===== src/rtl/pc_fetch_pkg.sv =====
// Shared types and constants for the PC fetch sequencer.
package pc_fetch_pkg;

    localparam int XLEN_DEFAULT = 32;

    localparam logic SEL_SEQ = 1'b0;
    localparam logic SEL_BR  = 1'b1;

    typedef enum logic [2:0] {
        ST_IDLE,
        ST_REQ,
        ST_UPDATE,
        ST_HALTED,
        ST_FAULT
    } fetch_state_t;

endpackage


===== src/rtl/fetch_wait_timer.sv =====
// Clearable wait counter; expired flags the last REQ cycle allowed before a fetch timeout.
module fetch_wait_timer #(
    parameter int MAX_WAIT = 15
) (
    input  logic clk,
    input  logic reset,
    input  logic clear_i,
    input  logic inc_i,
    output logic expired_o
);

    localparam int CW = $clog2(MAX_WAIT + 1);

    logic [CW-1:0] count_q;

    // NOTE: sequential state is written only with non-blocking assignments.
    always_ff @(posedge clk) begin
        if (!reset) begin
            count_q <= '0;
        end else if (clear_i) begin
            count_q <= '0;
        end else if (inc_i) begin
            count_q <= count_q + 1'b1;
        end
    end

    // Counter holds the number of unanswered REQ cycles already spent.
    assign expired_o = (count_q == CW'(MAX_WAIT - 1));

endmodule


===== src/rtl/pc_fetch_ctrl.sv =====
// Fetch sequencer: imem handshake, one-deep branch redirect slot, halt and sticky timeout fault.
module pc_fetch_ctrl
    import pc_fetch_pkg::*;
#(
    parameter int XLEN     = XLEN_DEFAULT,
    parameter int MAX_WAIT = 15
) (
    input  logic            clk,
    input  logic            reset,
    output logic            imem_req,
    input  logic            imem_ack,
    input  logic            br_valid,
    input  logic [XLEN-1:0] br_offset,
    output logic            br_ready,
    input  logic            halt_req,
    output logic            pc_en,
    output logic            mux_control,
    output logic [XLEN-1:0] imm,
    output logic            halted,
    output logic            fault,
    output logic [XLEN-1:0] retired_cnt
);

    fetch_state_t    state_q, state_d;
    logic            slot_full_q, slot_full_d;
    logic [XLEN-1:0] slot_off_q, slot_off_d;
    logic [XLEN-1:0] retired_q, retired_d;
    logic            br_ready_q, br_ready_d;
    logic            timer_expired;
    logic            capture;

    fetch_wait_timer #(
        .MAX_WAIT (MAX_WAIT)
    ) u_wait_timer (
        .clk       (clk),
        .reset     (reset),
        .clear_i   (state_q != ST_REQ),
        .inc_i     ((state_q == ST_REQ) && !imem_ack),
        .expired_o (timer_expired)
    );

    assign capture = br_valid && br_ready_q;

    // NOTE: every signal written here gets a default first so no latch is inferred.
    always_comb begin
        state_d     = state_q;
        slot_full_d = slot_full_q;
        slot_off_d  = slot_off_q;
        retired_d   = retired_q;

        case (state_q)
            ST_IDLE:   state_d = halt_req ? ST_HALTED : ST_REQ;
            ST_REQ: begin
                if (imem_ack) begin
                    state_d = ST_UPDATE;
                end else if (timer_expired) begin
                    state_d = ST_FAULT;
                end
            end
            ST_UPDATE: begin
                state_d     = halt_req ? ST_HALTED : ST_REQ;
                slot_full_d = 1'b0;
                retired_d   = retired_q + 1'b1;
            end
            ST_HALTED: if (!halt_req) state_d = ST_REQ;
            ST_FAULT:  state_d = ST_FAULT;
            default:   state_d = ST_IDLE;
        endcase

        // A capture in the consuming cycle refills the slot for the following update.
        if (capture) begin
            slot_full_d = 1'b1;
            slot_off_d  = br_offset;
        end

        br_ready_d = !slot_full_d && (state_d != ST_FAULT);
    end

    always_ff @(posedge clk) begin
        if (!reset) begin
            state_q     <= ST_IDLE;
            slot_full_q <= 1'b0;
            slot_off_q  <= '0;
            retired_q   <= '0;
            br_ready_q  <= 1'b0;
        end else begin
            state_q     <= state_d;
            slot_full_q <= slot_full_d;
            slot_off_q  <= slot_off_d;
            retired_q   <= retired_d;
            br_ready_q  <= br_ready_d;
        end
    end

    assign imem_req    = (state_q == ST_REQ);
    assign pc_en       = (state_q == ST_UPDATE);
    assign mux_control = (pc_en && slot_full_q) ? SEL_BR : SEL_SEQ;
    assign imm         = (mux_control == SEL_BR) ? slot_off_q : '0;
    assign halted      = (state_q == ST_HALTED);
    assign fault       = (state_q == ST_FAULT);
    assign br_ready    = br_ready_q;
    assign retired_cnt = retired_q;

endmodule


===== config.mk =====
export PLATFORM = asap7
export DESIGN_NAME = pc_fetch_ctrl
export DESIGN_NICKNAME = d
export VERILOG_FILES = /design/src/rtl/pc_fetch_pkg.sv /design/src/rtl/fetch_wait_timer.sv /design/src/rtl/pc_fetch_ctrl.sv
export SDC_FILE = /design/constraint.sdc
export NUM_CORES = 1
export LEC_CHECK = 0
export BUFFER_PORTS_ARGS = -buffer_cell BUFx2_ASAP7_75t_R
export CORE_MARGIN = 3
export CORE_UTILIZATION = 48
export CORNER = BC
export DETAILED_ROUTE_END_ITERATION = 8
export PLACE_DENSITY = 0.83
export SYNTH_ARGS = -nofsm -noshare
export SYNTH_HDL_FRONTEND = slang
export SYNTH_SLANG_ARGS = --single-unit

===== constraint.sdc =====
# times in ps, capacitances in fF
create_clock -name clk -period 205 [get_ports clk]
set_input_delay 20.5 -clock clk [delete_from_list [all_inputs] [get_ports clk]]
set_output_delay 20.5 -clock clk [all_outputs]
set_load 2 [all_outputs]

==> results of run 1 <==
## area by class of cell
cell class | count | area, sq um
fillers | 479 | 32.53
multi-input cells | 251 | 26.64
flip-flops and latches | 73 | 21.29
repair buffers | 178 | 15.86
well taps | 74 | 2.158
inverters | 41 | 1.823
clock buffers | 16 | 1.662
## power by group through the flow
stage                     registers, mW  clock network, mW  logic, mW
after floorplan                   0.600                  0     0.0803
after global placement            0.601                  0      0.107
after detailed placement          0.601                  0      0.108
after CTS                         0.580              0.365      0.129
after global routing              0.586              0.383      0.139
final                             0.584              0.363      0.133
## critical path, stage by stage, from the launching register on
cell	delay (ps)
DFFHQNx1	41
BUFx3	16
OR3x2	38
BUFx6f	23
NOR2x1	9
BUFx3	15
## worst max path at each step
stage | from | end | slack, ps | cells after the start
final | state_q[1] | imm[12] | -7 | 5
after floorplan | retired_cnt[15] | retired_cnt[20] | 1 | 5
after detailed placement | retired_cnt[1] | retired_cnt[22] | 6 | 6
after global placement | retired_cnt[1] | retired_cnt[22] | 9 | 6
after CTS | state_q[1] | imm[14] | -6 | 5
after global routing | state_q[2] | imm[18] | -15 | 5
## routing by layer
layer,share of wire [%],global-route usage (%),up-vias
M1,-,-,1631
M2,38,12.67,2228
M3,45,10.68,285
M4,13,3.410,61
M5,4.7,2.108,0
M6,0,0,0
M7,0,0,-
## registers in the layout, indices dropped and copies added (netlist names)
signal and cells:
state_q 3, slot_full_q 1, u_wait_timer.count_q 4, br_ready 1
slot_off_q 32, retired_cnt 32
## cell usage in the layout (no fill, tap or decap), types with 2 or more instances in the layout
master,n
OR4x1,19
BUFx12,2
BUFx4f,4
INVx1,40
BUFx2,118
NOR2x1,19
DFFHQNx1,73
AO31x2,2
OA21x2,2
NOR2x2,20
AND3x2,2
OA211x2,34
OR5x1,3
AND2x2,19
AO21x1,6
OAI21x1,11
BUFx3,40
XNOR2x2,14
NAND2x1,37
OR3x2,2
BUFx6f,29
OR2x2,7
OR3x1,23
NOR3x1,2
AND3x1,24
## what timing repair did
action / CTS / global route
hold buffers: 34 / 1
cloned: 4 / 1
setup buffers: 4 / 2
setup endpoints to repair: 33 / 40
pin swaps: 2 / 3
hold endpoints to repair: 34 / 1
gates resized for setup: 52 / 39
## through the flow
stage	instances	hold slack, ps	total power, mW
after floorplan	387	27.96	0.6801
after global placement	572	43.08	0.7076
after detailed placement	572	43.17	0.7092
final	633	3.978	1.080
after global routing	633	0.3270	1.108
after CTS	629	1.966	1.074
## kinds of logic after synthesis
| kind of cell | count (synthesis) |
|---|---|
| compound gates | 55 |
| buf+inv | 64 |
| simple gates | 180 |
| flops | 73 |
| xor+xnor | 15 |
==> impl_metrics.json, run 1 <==
{
  "outcome": "complete, but fails checks",
  "violations_in_the_final_reports": "setup timing",
  "antenna-diode-count": 0,
  "vias_in_the_first_global_route": 3800,
  "synthesis.nets": 424,
  "hpwlAfterDp_um": 976.6,
  "detailroute.wirelength.m4_um": 172,
  "syn_avg_cell_area_sq_um": 0.1299,
  "clock-skew-final_ps": 4.701,
  "tritoncts": "done",
  "worst-setup-path-type": "reg2out",
  "pwr-share-seq_pct": 54.1,
  "clk_latency_ps": 48,
  "timing.rr.end": "retired_cnt[14]",
  "ir_worst_vdd_v": 0.006576,
  "global_route.usage.total_pct": 5.892,
  "synth_cells": 387,
  "final_period_minus_worst_setup_slack_ps": 211.8,
  "cp.required_ps": 185,
  "routed-via-count": 4205,
  "pre_cts_slack_ps": 6.194,
  "ys_ff_latch": 73,
  "grt_overflow_total": 0,
  "netlist_top_cells_count": "DFFHQNx1, INVx1, NOR2x1, NAND2x1, OA211x2",
  "fin_setup_tns_ps": -159.9,
  "grt_max_degree": 36,
  "clock-root-buffer": "BUFx2",
  "worst_slew_pin_slew_ps": 87.10,
  "power_density_nw_per_um2": 15560,
  "synth-simple-area-share_pct": 32.75,
  "final_antenna_net_count": 0,
  "worstHoldStart": "br_offset[6]",
  "wl_per_cell_um": 2.155,
  "path_max_fanout": 6,
  "yosysMostFrequentCell": "DFFHQNx1",
  "async_set_reset_flop_share_out_of_synthesis_pct": 0,
  "power.clock.fraction_pct": 33.6,
  "drc_errors": 0,
  "warning_count_from_the_yosys_run": 1,
  "post-route-util_pct": 68.10,
  "synth_top_cell_area_share_pct": 42.36,
  "layout.nets": 591,
  "routed-wl-m3_um": 614,
  "cts_inserted_buffers": 9,
  "worstReg2RegStart": "retired_cnt[8]",
  "ff2ff_path_depth": 5,
  "setup.worst_path.start_class": "flip-flop",
  "timing.final.max_slew_violations": 0,
  "clockBufferDepth": 2,
  "worst_hold_path.num_cells": 3,
  "hold_path_end": "slot_off_q[6]",
  "gpl.final_weighted_congestion": 0.5161,
  "detailed_place.area_sq_um": 61.02,
  "floorplan.die.height_um": 16.23,
  "fmax_mhz": 4722,
  "synth_comb_area_leader": "simple AND/OR/NAND/NOR gates",
  "timing.critical_path.to_type": "primary output",
  "row_count": 37,
  "pwr-share-comb_pct": 12.3,
  "setup_viol": 33,
  "synth_ff_type": "DFFHQNx1",
  "initial_utilization_pct": 49.29,
  "max_cap_violations": 0,
  "route.final.wire_length_um": 1364,
  "rsz_0062_raised_after_global_routing": "true",
  "crit_share_post_route_pct": 103.3,
  "worst_slew_margin_rel_pct": 72.78,
  "synthToLayoutAreaGrowth_pct": 38.15,
  "synth_compound_gate_area_share_pct": 12.82,
  "drt-initial-drc-count": 66,
  "dieWidth_um": 16.23,
  "worstHoldPathType": "in2reg",
  "post-route-worst-setup-slack_ps": -6.790,
  "mapped_area_sq_um": 50.26,
  "io_buffers": 106,
  "postLayoutCellArea_sq_um": 69.43,
  "hold_violations": 0,
  "drtPass1Iterations": 3,
  "core_box_area_sq_um": 102.0,
  "synth_adder_area_share_pct": 0,
  "clock_sink_count": 73,
  "worst_path_arrival_time_ps": 191,
  "net_switching_share_of_the_total_power_pct": 24.77,
  "num_io_pins": 107,
  "synth_xor_area_share_pct": 4.787,
  "path_clk_slew_ps": 26,
  "grt_first_pass_wirelength_um": 2000,
  "setup.reg_to_reg.worst_slack_ps": 8,
  "internal_power_mw": 0.8128,
  "m2_length_um": 513,
  "power.switching_mw": 0.2677,
  "synth.distinct_cells": 25,
  "viasPerCell": 6.643,
  "post_route_cells_drive_above_1_share_pct": 54.03,
  "synth_sequential_area_ratio_pct": 42.36,
  "fp.dieArea_sq_um": 263.5,
  "netlist.top_cell.by_area": "DFFHQNx1",
  "h-tree-depth": 3,
  "power.static_leakage_nw": 48.78,
  "synth.area.top_cells": "DFFHQNx1, OA211x2, NOR2x1"
}
Note: power is estimated with default switching activity, not from simulation.
==> run 2: changes to the inputs <==
--- a/config.mk
+++ b/config.mk
@@ -7,10 +7,10 @@
 export LEC_CHECK = 0
 export BUFFER_PORTS_ARGS = -buffer_cell BUFx2_ASAP7_75t_R
 export CORE_MARGIN = 3
-export CORE_UTILIZATION = 48
+export CORE_UTILIZATION = 58
 export CORNER = BC
 export DETAILED_ROUTE_END_ITERATION = 8
-export PLACE_DENSITY = 0.83
+export PLACE_DENSITY = 0.93
 export SYNTH_ARGS = -nofsm -noshare
 export SYNTH_HDL_FRONTEND = slang
 export SYNTH_SLANG_ARGS = --single-unit
==> constraint.sdc (replaced) <==
# times in ps, capacitances in fF
create_clock -name clk -period 270 [get_ports clk]
set_input_delay 27 -clock clk [delete_from_list [all_inputs] [get_ports clk]]
set_output_delay 27 -clock clk [all_outputs]
set_load 2 [all_outputs]
==> run 2 against run 1 <==
  * The flow now finishes without violations
  * Routed wire length down 4.8%
  * Critical path depth unchanged
  * Setup slack better by 19 ps
  * Worst hold slack worse by 0.64 ps
  * Utilization up 8.8 points
  * Sequential cell count unchanged
  * Die area down 11%
  * Cell count down 7.1%
  * Clock power up 5.8%
  * Register-to-register slack better by 45 ps
  * Clock skew down 0.70 ps
  * Highest routed layer unchanged
==> impl_metrics.json, run 2 (same netlist as run 1, synthesis figures left out) <==
{
  "clk_latency_ps": 47,
  "dp_cells": 540,
  "post_route_cells_drive_above_1_share_pct": 46.74,
  "power.static_leakage_nw": 39.64,
  "power_density_nw_per_um2": 14470,
  "cp.required_ps": 243,
  "detailroute.wirelength.m4_um": 186,
  "max_cap_violations": 0,
  "cts_inserted_buffers": 9,
  "row_count": 33,
  "h-tree-depth": 3,
  "ff2ff_path_depth": 5,
  "path_max_fanout": 33,
  "viasPerCell": 6.558,
  "hold_violations": 0,
  "power.clock.fraction_pct": 42.0,
  "grt_first_pass_wirelength_um": 1941,
  "final_antenna_net_count": 0,
  "io_buffers": 106,
  "drtPass1Iterations": 3,
  "num_io_pins": 107,
  "worst_path_arrival_time_ps": 231,
  "dieWidth_um": 15.31,
  "rsz_0062_raised_after_global_routing": "false",
  "fin_setup_tns_ps": 0,
  "finish.cell_count_without_fillers": 588,
  "routed-via-count": 3856,
  "internal_power_mw": 0.7109,
  "wl_per_cell_um": 2.209,
  "setup.reg_to_reg.worst_slack_ps": 52,
  "clock-root-buffer": "BUFx2",
  "fmax_mhz": 3873,
  "total_power_of_the_final_layout_mw": 0.9154,
  "postLayoutCellArea_sq_um": 63.26,
  "layout_commonest_cell": "BUFx2",
  "synthToLayoutAreaGrowth_pct": 25.88,
  "pwr-share-seq_pct": 48.3,
  "vias_in_the_first_global_route": 3659,
  "final_period_minus_worst_setup_slack_ps": 258.2,
  "worstHoldPathType": "in2reg",
  "grt_max_degree": 51,
  "crit_share_post_route_pct": 95.62,
  "m2_length_um": 464,
  "fp.dieArea_sq_um": 234.3,
  "setup_viol": 0,
  "clockBufferDepth": 2,
  "route.final.wire_length_um": 1299,
  "ir_worst_vdd_v": 0.004360,
  "detailed_place.area_sq_um": 58.45,
  "global_route.usage.total_pct": 6.531,
  "tritoncts": "done",
  "worst-setup-path-type": "reg2out",
  "antenna-diode-count": 0,
  "gpl.final_weighted_congestion": 0.5161,
  "initial_utilization_pct": 61.08,
  "layout.nets": 554,
  "setup.worst_path.start_class": "flip-flop",
  "most-common-layout-cells": "BUFx2, DFFHQNx1, INVx1",
  "drt-initial-drc-count": 118,
  "hpwlAfterDp_um": 944.3,
  "outcome": "completed",
  "core_box_area_sq_um": 82.27,
  "worst_slew_margin_rel_pct": 59.19,
  "floorplan.die.height_um": 15.31,
  "path_clk_slew_ps": 26,
  "net_switching_share_of_the_total_power_pct": 22.34,
  "routed-wl-m3_um": 565,
  "clock-skew-final_ps": 4.000,
  "power.switching_mw": 0.2045,
  "grt_overflow_total": 0,
  "clock_sink_count": 73,
  "drc_errors": 0,
  "timing.final.max_slew_violations": 0,
  "worst_slew_pin_slew_ps": 130.6,
  "worst_hold_path.num_cells": 3,
  "timing.critical_path.to_type": "primary output",
  "pwr-share-comb_pct": 9.8
}
-- run 2: cell count changes in the layout (fill, tap and decap cells not counted), sizes merged --
cell and delta:
BUF -36, OR3 -1
-- run 2: path summary, 6_finish.rpt --
check            startpoint              end
max              state_q[2]          imm[31]
min                halt_req       state_q[1]
max reg2reg  retired_cnt[6]  retired_cnt[22]
min reg2reg      state_q[2]       state_q[1]
-- run 2: metrics by stage --
stage | hold WS (ps) | worst slack [ps] | util (%)
final | 3.342 | 11.83 | 76.89
after global routing | 0.3670 | 11.23 | 76.89
after CTS | 1.923 | 17.30 | 76.87
after detailed placement | 47.34 | 53.35 | 71.04
after global placement | 46.80 | 55.96 | 71.04
after floorplan | 34.46 | 61.87 | -
-- run 2: routing by layer --
metal,vias to the layer above,global-route usage (%),share of wire [%]
M1,1555,-,-
M2,1984,13.62,36
M5,0,3.032,6.3
M4,58,3.697,14
M7,-,0,0
M6,0,0,0
M3,259,11.77,43
-- run 2: power groups by stage --
stage	sequential, mW	combinational (mW)	clock, mW
2_1_floorplan	0.455	0.0610	0
3_3_place_gp	0.457	0.0766	0
3_5_place_dp	0.458	0.0778	0
4_1_cts	0.442	0.0888	0.385
5_1_grt	0.443	0.0937	0.397
6_report	0.442	0.0893	0.384
-- run 2: repair_timing --
| item | CTS | global route |
|---|---|---|
| hold endpoints to repair | 32 | 0 |
| setup endpoints to repair | 0 | 1 |
| resized for setup | 0 | 1 |
| setup buffers | 0 | 0 |
| hold buffers | 32 | 0 |
-- run 2: cell type report --
class | count | area [sq um]
Multi-Input combinational cell | 250 | 25.37
Sequential cell | 73 | 21.29
Fill cell | 371 | 19.01
Timing Repair Buffer | 142 | 10.42
Clock buffer | 16 | 2.464
Tap cell | 66 | 1.925
Inverter | 41 | 1.793
-- run 2: critical path, stage by stage, from the launching register on --
cell	delay, ps
DFFHQNx1	52
NAND2x1	25
OR3x1	16
BUFx4	35
NOR2x1	16
BUFx2	20
==> run 3: changes to the inputs <==
--- a/config.mk
+++ b/config.mk
@@ -6,11 +6,12 @@
 export NUM_CORES = 1
 export LEC_CHECK = 0
 export BUFFER_PORTS_ARGS = -buffer_cell BUFx2_ASAP7_75t_R
-export CORE_MARGIN = 3
-export CORE_UTILIZATION = 58
+export CAP_MARGIN = 5
+export CORE_MARGIN = 1
+export CORE_UTILIZATION = 30
 export CORNER = BC
 export DETAILED_ROUTE_END_ITERATION = 8
-export PLACE_DENSITY = 0.93
+export PLACE_DENSITY = 0.58
 export SYNTH_ARGS = -nofsm -noshare
 export SYNTH_HDL_FRONTEND = slang
 export SYNTH_SLANG_ARGS = --single-unit
==> run 3 against run 2 <==
  * Power shrank 11%
  * Utilization down 38 points
  * Sequential share of layout area shrank 0.12 points
  * Clock-buffer cell count is 1 lower
  * Setup slack gained 24 ps
  * First-iteration DRC count shrank 20%
  * Cell count grew 4.8%
  * Combinational power is 0.7% lower
  * Critical path depth unchanged
  * Critical path type unchanged
==> impl_metrics.json, run 3 (same netlist as run 1, synthesis figures left out) <==
{
  "final_antenna_net_count": 0,
  "dieWidth_um": 14.94,
  "cp.required_ps": 243,
  "row_count": 47,
  "hpwlAfterDp_um": 783.7,
  "detailed_place.area_sq_um": 59.44,
  "io_buffers": 106,
  "num_io_pins": 107,
  "final.fill_count": 752,
  "path_clk_slew_ps": 17,
  "viasPerCell": 6.119,
  "m2_length_um": 480,
  "global_route.usage.total_pct": 5.935,
  "vias_in_the_first_global_route": 3480,
  "total_power_of_the_final_layout_mw": 0.8163,
  "worst_slew_margin_rel_pct": 70.56,
  "synthToLayoutAreaGrowth_pct": 26.34,
  "h-tree-depth": 3,
  "grt_first_pass_wirelength_um": 1716,
  "crit_share_post_route_pct": 86.59,
  "routed-wl-m3_um": 446,
  "fin_setup_tns_ps": 0,
  "path_max_fanout": 33,
  "detailroute.wirelength.m4_um": 101,
  "drt-initial-drc-count": 94,
  "rsz_0062_raised_after_global_routing": "false",
  "worst-setup-path-type": "reg2out",
  "layout.nets": 554,
  "fmax_mhz": 4278,
  "most-common-layout-cells": "BUFx2, DFFHQNx1, INVx1",
  "timing.final.max_slew_violations": 0,
  "hold_violations": 0,
  "routed-via-count": 3769,
  "antenna-diode-count": 0,
  "post_route_cells_drive_above_1_share_pct": 46.74,
  "power_density_nw_per_um2": 12860,
  "route.final.wire_length_um": 1074,
  "fp.dieArea_sq_um": 223.3,
  "cts_inserted_buffers": 9,
  "clockBufferDepth": 2,
  "worst_slew_pin_slew_ps": 94.22,
  "clock-root-buffer": "BUFx4",
  "core_box_area_sq_um": 163.8,
  "worst_path_arrival_time_ps": 207,
  "grt_max_degree": 43,
  "floorplan.die.height_um": 14.94,
  "final_period_minus_worst_setup_slack_ps": 233.8,
  "layout_commonest_cell": "BUFx2",
  "setup_viol": 0,
  "drtPass1Iterations": 2,
  "max_cap_violations": 0,
  "post-cts-setup-buffer-count": 0,
  "timing.critical_path.to_type": "primary output",
  "setup.worst_path.start_class": "flip-flop",
  "initial_utilization_pct": 30.69,
  "ir_worst_vdd_v": 0.002845,
  "post-route-util_pct": 38.77,
  "wl_per_cell_um": 1.744,
  "clock_sink_count": 73,
  "clk_latency_ps": 47,
  "grt_overflow_total": 0,
  "outcome": "completed",
  "tritoncts": "done",
  "power.static_leakage_nw": 39.08,
  "clock-skew-final_ps": 2.940,
  "postLayoutCellArea_sq_um": 63.50,
  "hold_ws_ps": 3.485,
  "drc_errors": 0,
  "gpl.final_weighted_congestion": 0.5490,
  "worstHoldPathType": "in2reg"
}
## run 3: cell count changes in the layout (fill, tap and decap cells not counted), sizes merged
| cell | change |
|---|---|
| BUF | -1 |
| INV | +1 |
## run 3: worst max-delay path, stage by stage (launching register included)
cell and delay, ps:
DFFHQNx1 50, NAND2x1 25, OR3x1 18, BUFx6f 26
NOR2x1 12, BUFx2 18
## run 3: final cells by class
type                    count  area [sq um]  share of cell area (%)
well taps                  94         2.741                   4.317
inverters                  41         1.793                   2.824
repair buffers            142         10.59                   16.67
flip-flops and latches     73         21.29                   33.52
clock inverters             1       0.07290                  0.1148
clock buffers              15         1.648                   2.595
multi-input cells         250         25.37                   39.95
## run 3: report_power, final
part / switching [mW] / total, mW / internal (mW)
combinational: 0.0395 / 0.0887 / 0.0491
sequential: 0.0146 / 0.443 / 0.428
clock: 0.143 / 0.285 / 0.142
## run 3: per-stage QoR
step           worst slack, ps  instances
2_1_floorplan            61.87        387
3_3_place_gp             55.28        568
3_5_place_dp             53.40        568
4_1_cts                  35.49        616
5_1_grt                  25.53        616
6_report                 36.22        616
## run 3: routing by layer
layer | vias up | share of wire, % | GRT usage (%)
M4 | 51 | 9.4 | 2.545
M7 | - | 0 | 0
M5 | 0 | 4.3 | 2.666
M2 | 1944 | 45 | 14.65
M6 | 0 | 0 | 0
M3 | 219 | 42 | 9.577
M1 | 1555 | - | -
## run 3: worst paths after layout
check | start | end | slack [ps] | cells after the start
worst min register to register | state_q[2] | state_q[1] | 47 | 1
worst max-delay path | state_q[2] | imm[18] | 36 | 5
worst min-delay path | imem_ack | u_wait_timer.count_q[1] | 3 | 3
worst max register to register | retired_cnt[6] | retired_cnt[14] | 56 | 5
## run 3: timing repair
action	in CTS	in global routing
endpoints found under the hold margin	32	0
hold buffers	32	0
gates resized for setup	0	0
